File: config.mk
export PLATFORM = asap7
export DESIGN_NAME = parking_event_driver_flat
export DESIGN_NICKNAME = d
export VERILOG_FILES = /design/src/rtl/parking_event_driver_if.sv /design/src/rtl/parking_event_driver.sv /design/src/flat_wrapper.sv
export SDC_FILE = /design/constraint.sdc
export NUM_CORES = 1
export LEC_CHECK = 0
export ABC_AREA = 1
export ABC_CLOCK_PERIOD_IN_PS = 265
export BUFFER_PORTS_ARGS = -buffer_cell BUFx2_ASAP7_75t_R
export CAP_MARGIN = 40
export CORE_MARGIN = 0.5
export CORE_UTILIZATION = 62
export CORNER = BC
export DETAILED_ROUTE_END_ITERATION = 16
export HOLD_SLACK_MARGIN = 8.0
export PLACE_DENSITY = 0.87
export SYNTH_ARGS = -nofsm -noshare
export SYNTH_HDL_FRONTEND = slang
export SYNTH_SLANG_ARGS = --single-unit
File: constraint.sdc
# times in ps, capacitances in fF
create_clock -name clk -period 265 [get_ports clk]
set_input_delay 13.25 -clock clk [delete_from_list [all_inputs] [get_ports clk]]
set_output_delay 13.25 -clock clk [all_outputs]
set_load 0.5 [all_outputs]
File: src/rtl/parking_event_driver_if.sv
// Signal bundle between the parking event driver and its environment: raw loop detectors,
// controller status in, and the sensor/switch stimulus presented to the parking controller.
interface parking_event_driver_if;
  logic       entry_raw;
  logic       exit_raw;
  logic [1:0] exit_slot;
  logic [3:0] parking_slots;
  logic       door_open;
  logic       entry_sensor;
  logic       exit_sensor;
  logic [1:0] switch;
  logic       busy;
  logic       rejected;

  modport master (
    output entry_raw, exit_raw, exit_slot, parking_slots, door_open,
    input  entry_sensor, exit_sensor, switch, busy, rejected
  );

  modport slave (
    input  entry_raw, exit_raw, exit_slot, parking_slots, door_open,
    output entry_sensor, exit_sensor, switch, busy, rejected
  );
endinterface

File: src/rtl/parking_event_driver.sv
// Debounces entry/exit loop detectors, queues one pending event per direction and presents
// accepted events to the parking controller until door_open, with timeout and idle gap.
module parking_event_driver #(
  parameter int unsigned DEBOUNCE = 4,
  parameter int unsigned HOLD_MAX = 16,
  parameter int unsigned GAP      = 2
) (
  input logic                  clk,
  input logic                  reset,
  parking_event_driver_if.slave bus
);
  localparam int unsigned DbW   = $clog2(DEBOUNCE + 1);
  localparam int unsigned HoldW = $clog2(HOLD_MAX + 1);
  localparam int unsigned GapW  = $clog2(GAP + 1);
  localparam logic [DbW-1:0]   DbMax   = DbW'(DEBOUNCE);
  localparam logic [HoldW-1:0] HoldEnd = HoldW'(HOLD_MAX - 1);
  localparam logic [GapW-1:0]  GapEnd  = GapW'(GAP - 1);

  typedef enum logic [1:0] {StIdle, StDrive, StGap} state_e;

  state_e           state_q, state_d;
  logic [DbW-1:0]   entry_cnt_q, entry_cnt_d, exit_cnt_q, exit_cnt_d;
  logic             entry_ev, exit_ev, entry_acc, exit_acc;
  logic             pend_entry_q, pend_entry_d, pend_exit_q, pend_exit_d;
  logic             clr_entry, clr_exit;
  logic [1:0]       slot_q, slot_d;
  logic             drive_exit_q, drive_exit_d;
  logic [HoldW-1:0] hold_q, hold_d;
  logic [GapW-1:0]  gap_q, gap_d;
  logic             entry_sensor_q, entry_sensor_d, exit_sensor_q, exit_sensor_d;
  logic [1:0]       switch_q, switch_d;
  logic             rejected_q, rejected_d;

  // Debounce: count while high, saturate, clear on any low; fire only on reaching DEBOUNCE.
  always_comb begin
    entry_cnt_d = '0;
    exit_cnt_d  = '0;
    if (bus.entry_raw) entry_cnt_d = (entry_cnt_q == DbMax) ? entry_cnt_q : entry_cnt_q + 1'b1;
    if (bus.exit_raw)  exit_cnt_d  = (exit_cnt_q == DbMax) ? exit_cnt_q : exit_cnt_q + 1'b1;
  end

  assign entry_ev = bus.entry_raw && (entry_cnt_q == DbMax - 1'b1);
  assign exit_ev  = bus.exit_raw && (exit_cnt_q == DbMax - 1'b1);

  // A flag being retired this cycle frees its slot, so a coincident new event is kept.
  assign entry_acc    = entry_ev && (!pend_entry_q || clr_entry);
  assign exit_acc     = exit_ev && (!pend_exit_q || clr_exit);
  assign pend_entry_d = entry_acc || (pend_entry_q && !clr_entry);
  assign pend_exit_d  = exit_acc || (pend_exit_q && !clr_exit);
  assign slot_d       = exit_acc ? bus.exit_slot : slot_q;

  always_comb begin
    state_d        = state_q;
    drive_exit_d   = drive_exit_q;
    hold_d         = hold_q;
    gap_d          = gap_q;
    clr_entry      = 1'b0;
    clr_exit       = 1'b0;
    rejected_d     = 1'b0;
    entry_sensor_d = entry_sensor_q;
    exit_sensor_d  = exit_sensor_q;
    switch_d       = switch_q;
    unique case (state_q)
      StIdle: begin
        hold_d = '0;
        gap_d  = '0;
        if (pend_exit_q) begin
          if (!bus.parking_slots[slot_q]) begin
            rejected_d = 1'b1;
            clr_exit   = 1'b1;
          end else begin
            state_d       = StDrive;
            drive_exit_d  = 1'b1;
            exit_sensor_d = 1'b1;
            switch_d      = slot_q;
          end
        end else if (pend_entry_q) begin
          if (&bus.parking_slots) begin
            rejected_d = 1'b1;
            clr_entry  = 1'b1;
          end else begin
            state_d        = StDrive;
            drive_exit_d   = 1'b0;
            entry_sensor_d = 1'b1;
            switch_d       = 2'b00;
          end
        end
      end
      StDrive: begin
        hold_d = hold_q + 1'b1;
        if (bus.door_open || hold_q == HoldEnd) begin
          rejected_d     = !bus.door_open;
          clr_exit       = drive_exit_q;
          clr_entry      = !drive_exit_q;
          state_d        = StGap;
          gap_d          = '0;
          entry_sensor_d = 1'b0;
          exit_sensor_d  = 1'b0;
          switch_d       = 2'b00;
        end
      end
      StGap: begin
        gap_d = gap_q + 1'b1;
        if (gap_q == GapEnd) state_d = StIdle;
      end
      default: state_d = StIdle;
    endcase
  end

  always_ff @(posedge clk) begin
    if (reset) begin
      state_q        <= StIdle;
      entry_cnt_q    <= '0;
      exit_cnt_q     <= '0;
      pend_entry_q   <= 1'b0;
      pend_exit_q    <= 1'b0;
      slot_q         <= 2'b00;
      drive_exit_q   <= 1'b0;
      hold_q         <= '0;
      gap_q          <= '0;
      entry_sensor_q <= 1'b0;
      exit_sensor_q  <= 1'b0;
      switch_q       <= 2'b00;
      rejected_q     <= 1'b0;
    end else begin
      state_q        <= state_d;
      entry_cnt_q    <= entry_cnt_d;
      exit_cnt_q     <= exit_cnt_d;
      pend_entry_q   <= pend_entry_d;
      pend_exit_q    <= pend_exit_d;
      slot_q         <= slot_d;
      drive_exit_q   <= drive_exit_d;
      hold_q         <= hold_d;
      gap_q          <= gap_d;
      entry_sensor_q <= entry_sensor_d;
      exit_sensor_q  <= exit_sensor_d;
      switch_q       <= switch_d;
      rejected_q     <= rejected_d;
    end
  end

  assign bus.entry_sensor = entry_sensor_q;
  assign bus.exit_sensor  = exit_sensor_q;
  assign bus.switch       = switch_q;
  assign bus.busy         = (state_q != StIdle);
  assign bus.rejected     = rejected_q;
endmodule
File: src/flat_wrapper.sv
// flat-port wrapper written by rule: the top's interface ports become plain ports
module parking_event_driver_flat 
#(
  parameter int unsigned DEBOUNCE = 4,
  parameter int unsigned HOLD_MAX = 16,
  parameter int unsigned GAP      = 2
)
  (clk, reset, bus_entry_raw, bus_exit_raw, bus_exit_slot, bus_parking_slots, bus_door_open, bus_entry_sensor, bus_exit_sensor, bus_switch, bus_busy, bus_rejected);
  parking_event_driver_if bus_i ();
  input logic clk;
  input logic reset;
  input wire logic [$bits(bus_i.entry_raw)-1:0] bus_entry_raw;
  input wire logic [$bits(bus_i.exit_raw)-1:0] bus_exit_raw;
  input wire logic [$bits(bus_i.exit_slot)-1:0] bus_exit_slot;
  input wire logic [$bits(bus_i.parking_slots)-1:0] bus_parking_slots;
  input wire logic [$bits(bus_i.door_open)-1:0] bus_door_open;
  output wire logic [$bits(bus_i.entry_sensor)-1:0] bus_entry_sensor;
  output wire logic [$bits(bus_i.exit_sensor)-1:0] bus_exit_sensor;
  output wire logic [$bits(bus_i.switch)-1:0] bus_switch;
  output wire logic [$bits(bus_i.busy)-1:0] bus_busy;
  output wire logic [$bits(bus_i.rejected)-1:0] bus_rejected;
  assign bus_i.entry_raw = bus_entry_raw;
  assign bus_i.exit_raw = bus_exit_raw;
  assign bus_i.exit_slot = bus_exit_slot;
  assign bus_i.parking_slots = bus_parking_slots;
  assign bus_i.door_open = bus_door_open;
  assign bus_entry_sensor = bus_i.entry_sensor;
  assign bus_exit_sensor = bus_i.exit_sensor;
  assign bus_switch = bus_i.switch;
  assign bus_busy = bus_i.busy;
  assign bus_rejected = bus_i.rejected;
  parking_event_driver #(.DEBOUNCE(DEBOUNCE), .HOLD_MAX(HOLD_MAX), .GAP(GAP)) u_core (.clk(clk), .reset(reset), .bus(bus_i));
endmodule
# Word level (Yosys, flattened, before mapping)
# Index checks and enable logic that the tools add are counted.
totals:
  ff_bits: 25
  in_bits: 11
  output_inout_bits: 6
  elab_cells: 111
op_classes:
  addsub: 4
  order_cmp: 1
  n_eq_ne: 20
  n_mux: 40
  bitwise_logic: 2
  reduce_logical: 31
ops:
  columns: ["operator", "n"]
  rows:
  - ["2-to-1 mux 2 bit", 11]
  - ["2-to-1 mux 1 bit", 19]
  - ["AND reduction 5 bit", 3]
  - ["!= test 2 x 1 -> 1 bit, second input constant", 6]
  - ["one-hot mux 2 bit (3 select lines)", 2]
  - ["AND reduction 4 bit", 3]
  - ["one-hot mux 1 bit (2 select lines)", 5]
  - ["one-hot mux 5 bit (2 select lines)", 1]
  - ["adder 3 x 1 -> 3 bit, second input constant", 2]
  - ["equality test 3 x 2 -> 1 bit, second input constant", 2]
  - ["equality test 3 bit, second input constant", 2]
  - ["logical AND 1 bit", 6]
  - ["logical NOT 1 bit", 6]
  - ["!= test 2 bit, second input constant", 3]
  - ["nonzero test 2 bit", 3]
  - ["adder 5 x 1 -> 5 bit, second input constant", 1]
  - ["equality test 5 x 4 -> 1 bit, second input constant", 1]
  - ["logical OR 1 bit", 5]
  - ["equality test 2 x 1 -> 1 bit, second input constant", 2]
  - ["one-hot mux 2 bit (2 select lines)", 1]
  - ["OR reduction 2 bit", 2]
  - ["< comparator 2 x 3 -> 1 bit, second input constant", 1]
  - ["!= test 3 x 1 -> 1 bit, second input constant", 1]
  - ["!= test 3 x 2 -> 1 bit, second input constant", 1]
  - ["8 further kinds", 9]

# Depth between registers and ports, before layout
# Gate-level depths: netlist of the first run.
logic_depth:
  word_depth: 8
  depth_mapped: 8
  depth_no_buf: 8

# Worst setup path after synthesis of the first run
# No wires, ideal clock.
synth_path:
  path_type: "reg-to-reg"
  from: "reg u_core.slot_q[0]"
  to: "reg u_core.slot_q[0]"
  setup_time_ps: 15.4
  t_arrival_ps: 148.3
  required_ps: 249.6
  path_slack_ps: 101.3
  path_stages_with_launch: 9
  n_path_buf: 0
  synth_period_minus_slack_ps: 163.7
  cell_sequence: "DFFHQNx1 > INVx4 > NOR2x1 > NOR2x1 > NOR2x1 > AOI21x1 > AOI21x1 > AND2x2 > NOR2x2"
synth_via:
  elab_chain_len: 7
synth_lines:
  columns: ["item", "line_no", "source"]
  rows:
  - ["start, declared", "parking_event_driver.sv:26", "logic [1:0] slot_q, slot_d;"]
  - ["start signal, assigned", "parking_event_driver.sv:131", "slot_q <= slot_d;"]
  - ["binary-select mux 1 bit (select 2 bit)", "parking_event_driver.sv:68", "if (!bus.parking_slots[slot_q]) begin"]
  - ["2-to-1 mux 1 bit (implied by the code)", "parking_event_driver.sv:68", null]
  - ["2-to-1 mux 1 bit", "parking_event_driver.sv:68", null]
  - ["2-to-1 mux 1 bit", "parking_event_driver.sv:67", "if (pend_exit_q) begin"]
  - ["one-hot mux 1 bit (2 select lines)", "parking_event_driver.sv:63", "unique case (state_q)"]
  - ["logical OR 1 bit", "parking_event_driver.sv:47", "assign exit_acc = exit_ev && (!pend_exit_q || clr_exit);"]
  - ["logical AND 1 bit", "parking_event_driver.sv:47", null]
# Every way passes these cells. The select of a mux whose other input is x is not followed.
# A chain may end at the register's enable or synchronous reset.

# Worst setup path after layout of the first run
layout_path:
  from: "reg u_core.state_q[1]"
  to: "reg u_core.switch_q[0] (netlist: u_core.bus.switch[0])"
layout_via:
  elab_chain_len: 3
  elab_cells_between_ends: 9
  classes_between: "5 x eq/ne; 1 x mux; 3 x reduce/logical"
layout_lines:
  columns: ["item", "line_no", "source"]
  rows:
  - ["start, declared", "parking_event_driver.sv:21", "state_e state_q, state_d;"]
  - ["start signal, assigned", "parking_event_driver.sv:112", "state_q <= StIdle;"]
  - ["start signal, assigned", "parking_event_driver.sv:126", "state_q <= state_d;"]
  - ["equality test 2 x 1 -> 1 bit / logical NOT 2 bit (equally long branches)", "parking_event_driver.sv:63", null]
  - ["!= test 2 x 1 -> 1 bit (no line) (tied with other cells)", null, null]
  - ["AND reduction 5 bit (no line)", null, null]
  - ["end signal, assigned", "parking_event_driver.sv:137", "switch_q <= switch_d;"]
  - ["end, declared", "parking_event_driver.sv:31", "logic [1:0] switch_q, switch_d;"]
# Parallel ways exist; a longest one is shown, timed or not.

==> results of run 1 <==
## area by class of cell
| cell class | instances | area (um^2) |
|---|---|---|
| Clock buffer | 4 | 0.292 |
| Fill cell | 155 | 8.85 |
| Inverter | 30 | 1.44 |
| Multi-Input combinational cell | 109 | 11.3 |
| Sequential cell | 25 | 7.29 |
| Tap cell | 42 | 1.22 |
| Timing Repair Buffer | 24 | 1.76 |
## stage by stage
step / power, mW / instances / hold WS (ps)
after CTS: 0.262 / 234 / 10.4
after global placement: 0.202 / 223 / 32.2
after detailed placement: 0.202 / 223 / 32.5
after global routing: 0.268 / 234 / 10.1
final: 0.262 / 234 / 10.3
after floorplan: 0.194 / 167 / 20.9
## cells by family (layout without fill, tap and decap cells)
kind of cell,after synthesis,after routing
AO/OA/AOI/OAI,39,39
AND/OR/NAND/NOR,69,69
flip-flops,25,25
buffers and inverters,33,58
XOR/XNOR,1,1
## metal layers
metal	part of all wire, %	GRT usage (%)
M7	0	0
M6	0	0
M5	2.0	2.30
M4	5.5	2.24
M3	53	20.4
M2	39	21.4
## synth_stat cells, types with 2 or more instances
master,number
INVx1,27
DFFHQNx1,25
NAND2x1,19
AOI21x1,14
NOR2x1,13
AND2x2,12
OAI21x1,10
AND3x1,9
AO21x1,5
OA21x2,5
NAND3x1,4
NOR2x2,4
OA211x2,4
AND4x1,3
BUFx2,2
NAND2x2,2
## sequential cells by signal (all words and copies together) (netlist names), 2 cells and up
register            count
u_core.bus.switch       2
u_core.entry_cnt_q      3
u_core.exit_cnt_q       3
u_core.gap_q            2
u_core.hold_q           5
u_core.slot_q           2
u_core.state_q          2
## worst max-delay path, cell delays in order, from the launching register on
cell	delay [ps]
DFFHQNx1	67
INVx1	23
NOR2x1	23
INVx1	22
AND3x1	24
NAND3x1	9
AOI21x1	9
## power groups by stage
stage / logic [mW] / registers, mW / clock network [mW]
after floorplan: 0.0385 / 0.155 / 0
after global placement: 0.0454 / 0.156 / 0
after detailed placement: 0.0457 / 0.156 / 0
after CTS: 0.0481 / 0.151 / 0.0633
after global routing: 0.0504 / 0.151 / 0.0666
final: 0.0480 / 0.151 / 0.0633
## timing repair
action / 4_1_cts / 5_1_grt
hold buffers: 7 / 0
setup buffers: 0 / 0
hold endpoints to repair: 13 / 0
## final timing paths
check / from / endpoint / slack, ps / cells past startpoint
hold reg to reg: u_core.bus.entry_sensor / u_core.bus.entry_sensor / 45 / 3
setup reg to reg: u_core.state_q[1] / u_core.bus.switch[0] / 77 / 6
hold / removal: bus_exit_slot[0] / u_core.slot_q[0] / 10 / 5
setup / recovery: u_core.state_q[1] / u_core.bus.switch[0] / 77 / 6
==> results.py, run 1 <==
metrics = {
    "yosys": {
        "synthAdderAreaFrac_pct": 0,
        "mappedNetlistArea_um2": 20.3,
        "synth_top_cell_by_area": "DFFHQNx1",
        "ys_ff_latch": 25,
        "syn-mean-instance-area_um2": 0.121,
        "cell_variety_after_synth": 25,
        "synth_top_cells_by_area": "DFFHQNx1, NAND2x1, AOI21x1, INVx1, OAI21x1",
        "synth_top_cell_area_share_pct": 36.0,
        "synth_comb_area_leader": "simple AND/OR/NAND/NOR gates",
        "synthCells": 167,
        "synth.net_count": 178,
        "postSynth.asyncResetShare_pct": 0,
        "synth-compound-area-share_pct": 21.5,
        "yosys_warnings": 1,
        "ys.flop_type": "DFFHQNx1",
        "yosysSeqAreaShare_pct": 36.0,
        "synthSimpleGateAreaFrac_pct": 33.5,
        "post_synth_xor_area_fraction_pct": 0.792,
    },
    "route": {
        "detail_route.wirelength_um": 307,
        "m3_length_um": 162,
        "route.detailed.vias_per_inst": 5.78,
        "drtPass1Iterations": 2,
        "wl_m4_um": 17,
        "wl_per_cell_um": 1.31,
        "drt.antenna.violating_nets": 0,
        "drt-m2-wl_um": 119,
        "drt_iter0_markers": 14,
        "vias": 1353,
        "drc_markers": 0,
    },
    "power_and_ir_drop": {
        "clock_power_share_pct": 24.2,
        "pwr_density_cell_mw_per_mm2": 11200,
        "power_frac_comb_pct": 18.3,
        "net_switching_power_mw": 0.0764,
        "seq_power_share_pct": 57.5,
        "vdd.ir_drop.worst_mv": 8.84,
        "p_leak_nw": 14.6,
        "cell_internal_pwr_mw": 0.185,
        "switching_share_of_total_power_pct": 29.2,
    },
    "cts": {
        "clock_path_buffers": 2,
        "clkTransAtPathRegs_ps": 31,
        "cts-buffers-inserted": 3,
        "cts_tree": "done",
        "clock_sinks": 25,
        "postCtsResizedCells": 0,
        "cts_max_level": 1,
        "clk-insertion-delay-late_ps": 37,
        "cts_root_buffer": "BUFx2",
    },
    "grt": {
        "sum_of_overflow_across_all_layers_after_global_routing": 0,
        "grt_max_degree": 14,
        "first_global_vias": 1363,
        "grt_first_pass_wirelength_um": 543,
        "gr-usage-all-layers_pct": 9.54,
    },
    "final_layout": {
        "stdcell_area_um2": 23.3,
        "layout.cells.most_common_list": "INVx1, BUFx2, DFFHQNx1",
        "finish.utilization_pct": 72.5,
        "nNetsFinal": 204,
        "layout-area-overhead-vs-synth_pct": 15.0,
        "antenna-diode-count": 0,
        "drive_above_1_share_pct": 31.8,
    },
    "timing": {
        "relSlewSlack_pct": 77.3,
        "timing.clock.skew_ps": 3.93,
        "finalWorstSetupSlack_ps": 76.6,
        "hold_viol_final": 0,
        "pin_slew_with_the_least_headroom_to_its_limit_ps": 72.8,
        "min_period_over_period_pct": 71.1,
        "fmaxAchievable_ghz": 5.31,
        "timing.final.setup_violations": 0,
        "period_needed_ps": 188,
        "final_layout_setup_total_negative_slack_ps": 0,
        "finalMaxSlewViolations": 0,
        "rsz0062_at_grt": "no",
    },
    "status": {
        "status": "completed",
    },
    "setup_path": {
        "critical_path.max_fanout": 9,
        "worst-endpoint-required_ps": 292,
        "setup.worst_path.class": "register to register",
        "worst_ep_arrival_time_ps": 215,
        "cp-start-kind": "register",
        "setup.worst_path.end_class": "register",
    },
    "floorplan": {
        "placementRows": 21,
        "die_h_um": 6.72,
        "placeableCoreArea_um2": 32.1,
        "die-width_um": 6.72,
        "ioPinCount": 17,
        "initial_util_pct": 63.0,
        "dieArea_um2": 45.1,
    },
    "place": {
        "io_buffer_count": 16,
        "dpl_cell_area_um2": 22.5,
        "dp_worst_setup_slack_ps": 82.0,
        "dp_wirelength_um": 250,
        "routabilityCongestion": 0.489,
    },
    "hold_path": {
        "timing.hold.worst.class": "input pin to register",
    },
    "run": {
        "cap_viol_max_count": 0,
    },
}
Note: power is estimated with default switching activity, not from simulation.
==> inputs of run 2 (changes only) <==
- ABC_CLOCK_PERIOD_IN_PS: 265 -> 190
- CORE_UTILIZATION: 62 -> 58
- PLACE_DENSITY: 0.87 -> 0.82
- clock period: 265 -> 190 ps (I/O delays scaled with it)
==> run 2 against run 1 <==
Wire length is 2.3% higher; global-route usage is 0.78 points lower; power is 40% higher; clock skew is 0.48 ps lower; critical path type unchanged.
==> results.py, run 2 (synthesis gave the netlist of run 1 again) <==
metrics = {
    "status": {
        "status": "completed",
    },
    "cts": {
        "cts_max_level": 1,
        "cts_hold_buf": 11,
        "clock_sinks": 25,
        "cts_tree": "done",
        "postCtsResizedCells": 0,
        "cts_root_buffer": "BUFx2",
        "cts_setup_buffers": 0,
        "clk-insertion-delay-late_ps": 36,
        "cts-buffers-inserted": 3,
        "clkTransAtPathRegs_ps": 30,
        "clock_path_buffers": 2,
    },
    "timing": {
        "timing.final.setup_violations": 0,
        "rsz0062_at_grt": "no",
        "fmaxAchievable_ghz": 5.77,
        "relSlewSlack_pct": 75.9,
        "hold_viol_final": 0,
        "timing.clock.skew_ps": 3.45,
        "final_layout_setup_total_negative_slack_ps": 0,
        "finalMaxSlewViolations": 0,
        "period_needed_ps": 173,
        "timing.hold.ws_ps": 10.2,
        "min_period_over_period_pct": 91.2,
        "pin_slew_with_the_least_headroom_to_its_limit_ps": 77.1,
    },
    "power_and_ir_drop": {
        "vdd.ir_drop.worst_mv": 9.48,
        "power_frac_comb_pct": 19.6,
        "p_leak_nw": 15.1,
        "clock_power_share_pct": 23.4,
        "net_switching_power_mw": 0.105,
        "seq_power_share_pct": 57.0,
        "cell_internal_pwr_mw": 0.262,
        "switching_share_of_total_power_pct": 28.7,
        "pwr_density_cell_mw_per_mm2": 15400,
    },
    "floorplan": {
        "placeableCoreArea_um2": 33.1,
        "initial_util_pct": 61.2,
        "placementRows": 21,
        "dieArea_um2": 47.7,
        "ioPinCount": 17,
        "die_h_um": 6.91,
        "die-width_um": 6.91,
    },
    "route": {
        "vias": 1432,
        "drt.antenna.violating_nets": 0,
        "drc_markers": 0,
        "drtPass1Iterations": 2,
        "drt_iter0_markers": 20,
        "wl_per_cell_um": 1.30,
        "detail_route.wirelength_um": 314,
        "route.detailed.vias_per_inst": 5.94,
    },
    "hold_path": {
        "hold_path_end": "u_core.bus.entry_sensor",
        "timing.hold.worst.class": "input pin to register",
        "timing.hold.worst_path_depth": 5,
        "timing.hold.worst.start": "bus_parking_slots[1]",
    },
    "setup_path": {
        "setup.worst_path.end_class": "register",
        "timing.reg2reg.setup_slack_ps": 17,
        "r2r-start": "u_core.hold_q[3]",
        "critical_path.max_fanout": 6,
        "reg2reg_depth": 7,
        "timing.rr.end": "u_core.slot_q[1]",
        "setup.worst_path.class": "register to register",
        "cp-start-kind": "register",
        "worst-endpoint-required_ps": 217,
        "worst_ep_arrival_time_ps": 201,
    },
    "place": {
        "routabilityCongestion": 0.512,
        "dp_wirelength_um": 254,
        "io_buffer_count": 16,
    },
    "run": {
        "cap_viol_max_count": 0,
    },
    "final_layout": {
        "registers.top_by_ff_count": "u_core.hold_q",
        "final_common_cell": "BUFx2",
        "biggestRegsByFlops": "u_core.hold_q x5, u_core.entry_cnt_q x3, u_core.exit_cnt_q x3",
        "largest_register_ffs": 5,
        "drive_above_1_share_pct": 34.2,
        "finish.utilization_pct": 72.1,
        "layout-area-overhead-vs-synth_pct": 17.7,
        "nNetsFinal": 211,
        "layout.cells.most_common_list": "BUFx2, INVx1, DFFHQNx1",
        "antenna-diode-count": 0,
    },
    "grt": {
        "grt_first_pass_wirelength_um": 548,
        "gr-usage-all-layers_pct": 8.76,
        "grt_max_degree": 14,
        "first_global_vias": 1413,
        "sum_of_overflow_across_all_layers_after_global_routing": 0,
    },
}
run 2: final cells by class:
| cell class | instances | area, um^2 |
|---|---|---|
| Inverter | 30 | 1.44 |
| Sequential cell | 25 | 7.29 |
| Timing Repair Buffer | 31 | 2.30 |
| Multi-Input combinational cell | 109 | 11.3 |
| Fill cell | 168 | 9.23 |
| Clock buffer | 4 | 0.292 |
| Tap cell | 42 | 1.22 |
run 2: how the worst max path moves through the flow:
stage | from | to | slack, ps | depth (start not counted)
2_1_floorplan | u_core.slot_q[0] | u_core.slot_q[0] | 26 | 8
5_1_grt | u_core.hold_q[3] | u_core.slot_q[0] | 10 | 7
3_5_place_dp | u_core.slot_q[0] | u_core.slot_q[1] | 19 | 8
6_report | u_core.hold_q[3] | u_core.slot_q[1] | 17 | 7
4_1_cts | u_core.hold_q[3] | u_core.slot_q[1] | 18 | 7
3_3_place_gp | u_core.slot_q[0] | u_core.slot_q[0] | 22 | 8
run 2: power by group through the flow:
| stage | clock (mW) | combinational [mW] | sequential (mW) |
|---|---|---|---|
| detailed placement | 0 | 0.0669 | 0.217 |
| floorplan | 0 | 0.0536 | 0.217 |
| CTS | 0.0876 | 0.0715 | 0.209 |
| global placement | 0 | 0.0658 | 0.217 |
| global route | 0.0935 | 0.0749 | 0.210 |
| finish | 0.0860 | 0.0719 | 0.209 |
run 2: per-stage QoR:
step	std cells	setup slack [ps]	power, mW	instance area (um^2)
after detailed placement	225	18.9	0.284	22.7
after global routing	241	10.0	0.378	23.8
after CTS	240	18.3	0.368	23.8
after floorplan	167	26.3	0.270	20.3
final	241	16.6	0.367	23.8
after global placement	225	22.3	0.283	22.7
run 2: per-layer routing:
metal / wire length [um] / vias up / GRT usage, % / share of wire, %
M1: - / 599 / - / -
M2: 119 / 756 / 18.2 / 38
M3: 168 / 60 / 19.6 / 54
M4: 19 / 17 / 2.52 / 6.1
M5: 6 / 0 / 1.98 / 1.9
M6: 0 / 0 / 0 / 0
M7: 0 / - / 0 / 0
run 2: worst max-delay path, cell delays in order (launching register included):
cell,delay [ps]
DFFHQNx1,54
NOR2x2,14
NAND3x1,17
NAND2x2,15
NAND2x1,16
AOI21x1,17
AND2x2,22
NOR2x2,7
==> inputs of run 3 (changes only) <==
- ABC_CLOCK_PERIOD_IN_PS: 190 -> 165
- BUFFER_PORTS_ARGS: -buffer_cell BUFx2_ASAP7_75t_R -> -buffer_cell BUFx4_ASAP7_75t_R
- clock period: 190 -> 165 ps (I/O delays scaled with it)
==> run 3 against run 2 <==
Non-clock buffer count is 9 higher; power is 19% higher; register-to-register slack worse by 15 ps; first-iteration DRC count is 15% higher; fmax is 6.4% higher; flip-flop and latch count stayed put; worst setup slack worse by 15 ps; critical path type unchanged; largest power group unchanged; highest routed layer unchanged.
==> results.py, run 3 (synthesis gave the netlist of run 1 again) <==
metrics = {
    "grt": {
        "grt_first_pass_wirelength_um": 589,
        "grt_max_degree": 14,
        "first_global_vias": 1461,
        "sum_of_overflow_across_all_layers_after_global_routing": 0,
        "gr-usage-all-layers_pct": 9.46,
    },
    "route": {
        "wl_per_cell_um": 1.32,
        "drt_iter0_markers": 23,
        "vias": 1471,
        "drt.antenna.violating_nets": 0,
        "m3_length_um": 175,
        "wl_m4_um": 20,
        "drtPass1Iterations": 3,
        "drc_markers": 0,
        "drt-m2-wl_um": 121,
        "detail_route.wirelength_um": 331,
        "route.detailed.vias_per_inst": 5.88,
    },
    "power_and_ir_drop": {
        "vdd.ir_drop.worst_mv": 10.1,
        "pwr_density_cell_mw_per_mm2": 17300,
        "net_switching_power_mw": 0.126,
        "clock_power_share_pct": 23.3,
        "power_frac_comb_pct": 21.6,
        "cell_internal_pwr_mw": 0.311,
        "seq_power_share_pct": 55.1,
        "p_leak_nw": 17.1,
        "switching_share_of_total_power_pct": 28.9,
    },
    "floorplan": {
        "ioPinCount": 17,
        "initial_util_pct": 61.2,
        "die-width_um": 6.91,
        "die_h_um": 6.91,
        "placementRows": 21,
        "dieArea_um2": 47.7,
        "placeableCoreArea_um2": 33.1,
    },
    "cts": {
        "clock_sinks": 25,
        "cts_tree": "done",
        "cts_root_buffer": "BUFx2",
        "clk-insertion-delay-late_ps": 37,
        "cts-buffers-inserted": 3,
        "clock_path_buffers": 2,
        "clkTransAtPathRegs_ps": 30,
        "cts_max_level": 1,
    },
    "final_layout": {
        "layout-area-overhead-vs-synth_pct": 24.6,
        "antenna-diode-count": 0,
        "finish.utilization_pct": 76.3,
        "drive_above_1_share_pct": 38.9,
        "final_common_cell": "INVx1",
        "biggestRegsByFlops": "u_core.hold_q x5, u_core.entry_cnt_q x3, u_core.exit_cnt_q x3",
        "layout.cells.most_common_list": "INVx1, DFFHQNx1, NAND2x1",
        "registers.top_by_ff_count": "u_core.hold_q",
        "largest_register_ffs": 5,
        "stdcell_area_um2": 25.2,
        "nNetsFinal": 220,
    },
    "place": {
        "dp_worst_setup_slack_ps": -3.92,
        "dpl_cell_area_um2": 23.8,
        "io_buffer_count": 16,
        "routabilityCongestion": 0.497,
        "dp_wirelength_um": 260,
    },
    "status": {
        "status": "completed",
    },
    "hold_path": {
        "timing.hold.worst.class": "input pin to register",
        "timing.hold.worst_path_depth": 4,
    },
    "setup_path": {
        "worst-endpoint-required_ps": 197,
        "reg2reg_depth": 9,
        "setup.worst_path.class": "register to register",
        "worst_ep_arrival_time_ps": 195,
        "setup.worst_path.end_class": "register",
        "critical_path.max_fanout": 4,
        "cp-start-kind": "register",
    },
    "timing": {
        "relSlewSlack_pct": 80.1,
        "timing.hold.ws_ps": 9.62,
        "hold_viol_final": 0,
        "rsz0062_at_grt": "yes",
        "timing.final.setup_violations": 0,
        "pin_slew_with_the_least_headroom_to_its_limit_ps": 63.6,
        "timing.clock.skew_ps": 2.52,
        "min_period_over_period_pct": 98.8,
        "fmaxAchievable_ghz": 6.14,
        "period_needed_ps": 163,
        "finalMaxSlewViolations": 0,
        "finalWorstSetupSlack_ps": 2.01,
    },
    "run": {
        "cap_viol_max_count": 0,
    },
}
## run 3: metal layers
layer	vias to the layer above	part of all wire [%]	GRT usage (%)
M7	-	0	0
M2	779	37	19.5
M6	0	0	0
M4	15	6.0	2.52
M1	617	-	-
M3	60	53	20.2
M5	0	3.9	3.87
## run 3: worst max-delay path, cell delays in order (launching register included)
cell and delay, ps:
DFFHQNx2 54, INVx4 8, NOR2x1 9, NOR2x1 15, NOR2x1 11, AOI21x1 10, AOI21x1 16, BUFx3 16
OAI21x1 10, NOR2x2 8
## run 3: final timing paths
check	startpoint	to	slack (ps)
hold / removal	bus_entry_raw	u_core.entry_cnt_q[1]	10
setup reg to reg	u_core.slot_q[0]	u_core.slot_q[1]	2
hold reg to reg	u_core.bus.switch[0]	u_core.bus.switch[0]	45
setup / recovery	u_core.slot_q[0]	u_core.slot_q[1]	2
## run 3: final cells by class
cell class | instances | area, um^2
clock buffer | 4 | 0.292
timing repair buffer | 40 | 3.60
sequential | 25 | 7.33
tap | 42 | 1.22
fill | 175 | 7.83
multi-input combinational | 109 | 11.3
inverter | 30 | 1.44
## run 3: what timing repair did
action                     4_1_cts  5_1_grt
pin swaps                        4        3
setup buffers                    3        2
hold endpoints to repair        13        1
setup endpoints to repair        2        7
hold buffers                     8        1
resized for setup                2        2
## run 3: power groups by stage
stage	sequential [mW]	combinational [mW]	clock, mW
final	0.241	0.0945	0.102
after global routing	0.242	0.0988	0.110
after CTS	0.241	0.0906	0.104
after detailed placement	0.250	0.0859	0
after global placement	0.250	0.0846	0
after floorplan	0.249	0.0618	0
## run 3: stage by stage
step                TNS, ps  power, mW  std cells
detailed placement    -7.22      0.336        232
global route          -10.0      0.451        250
CTS                       0      0.435        247
global placement          0      0.334        232
finish                    0      0.438        250
floorplan                 0      0.311        167
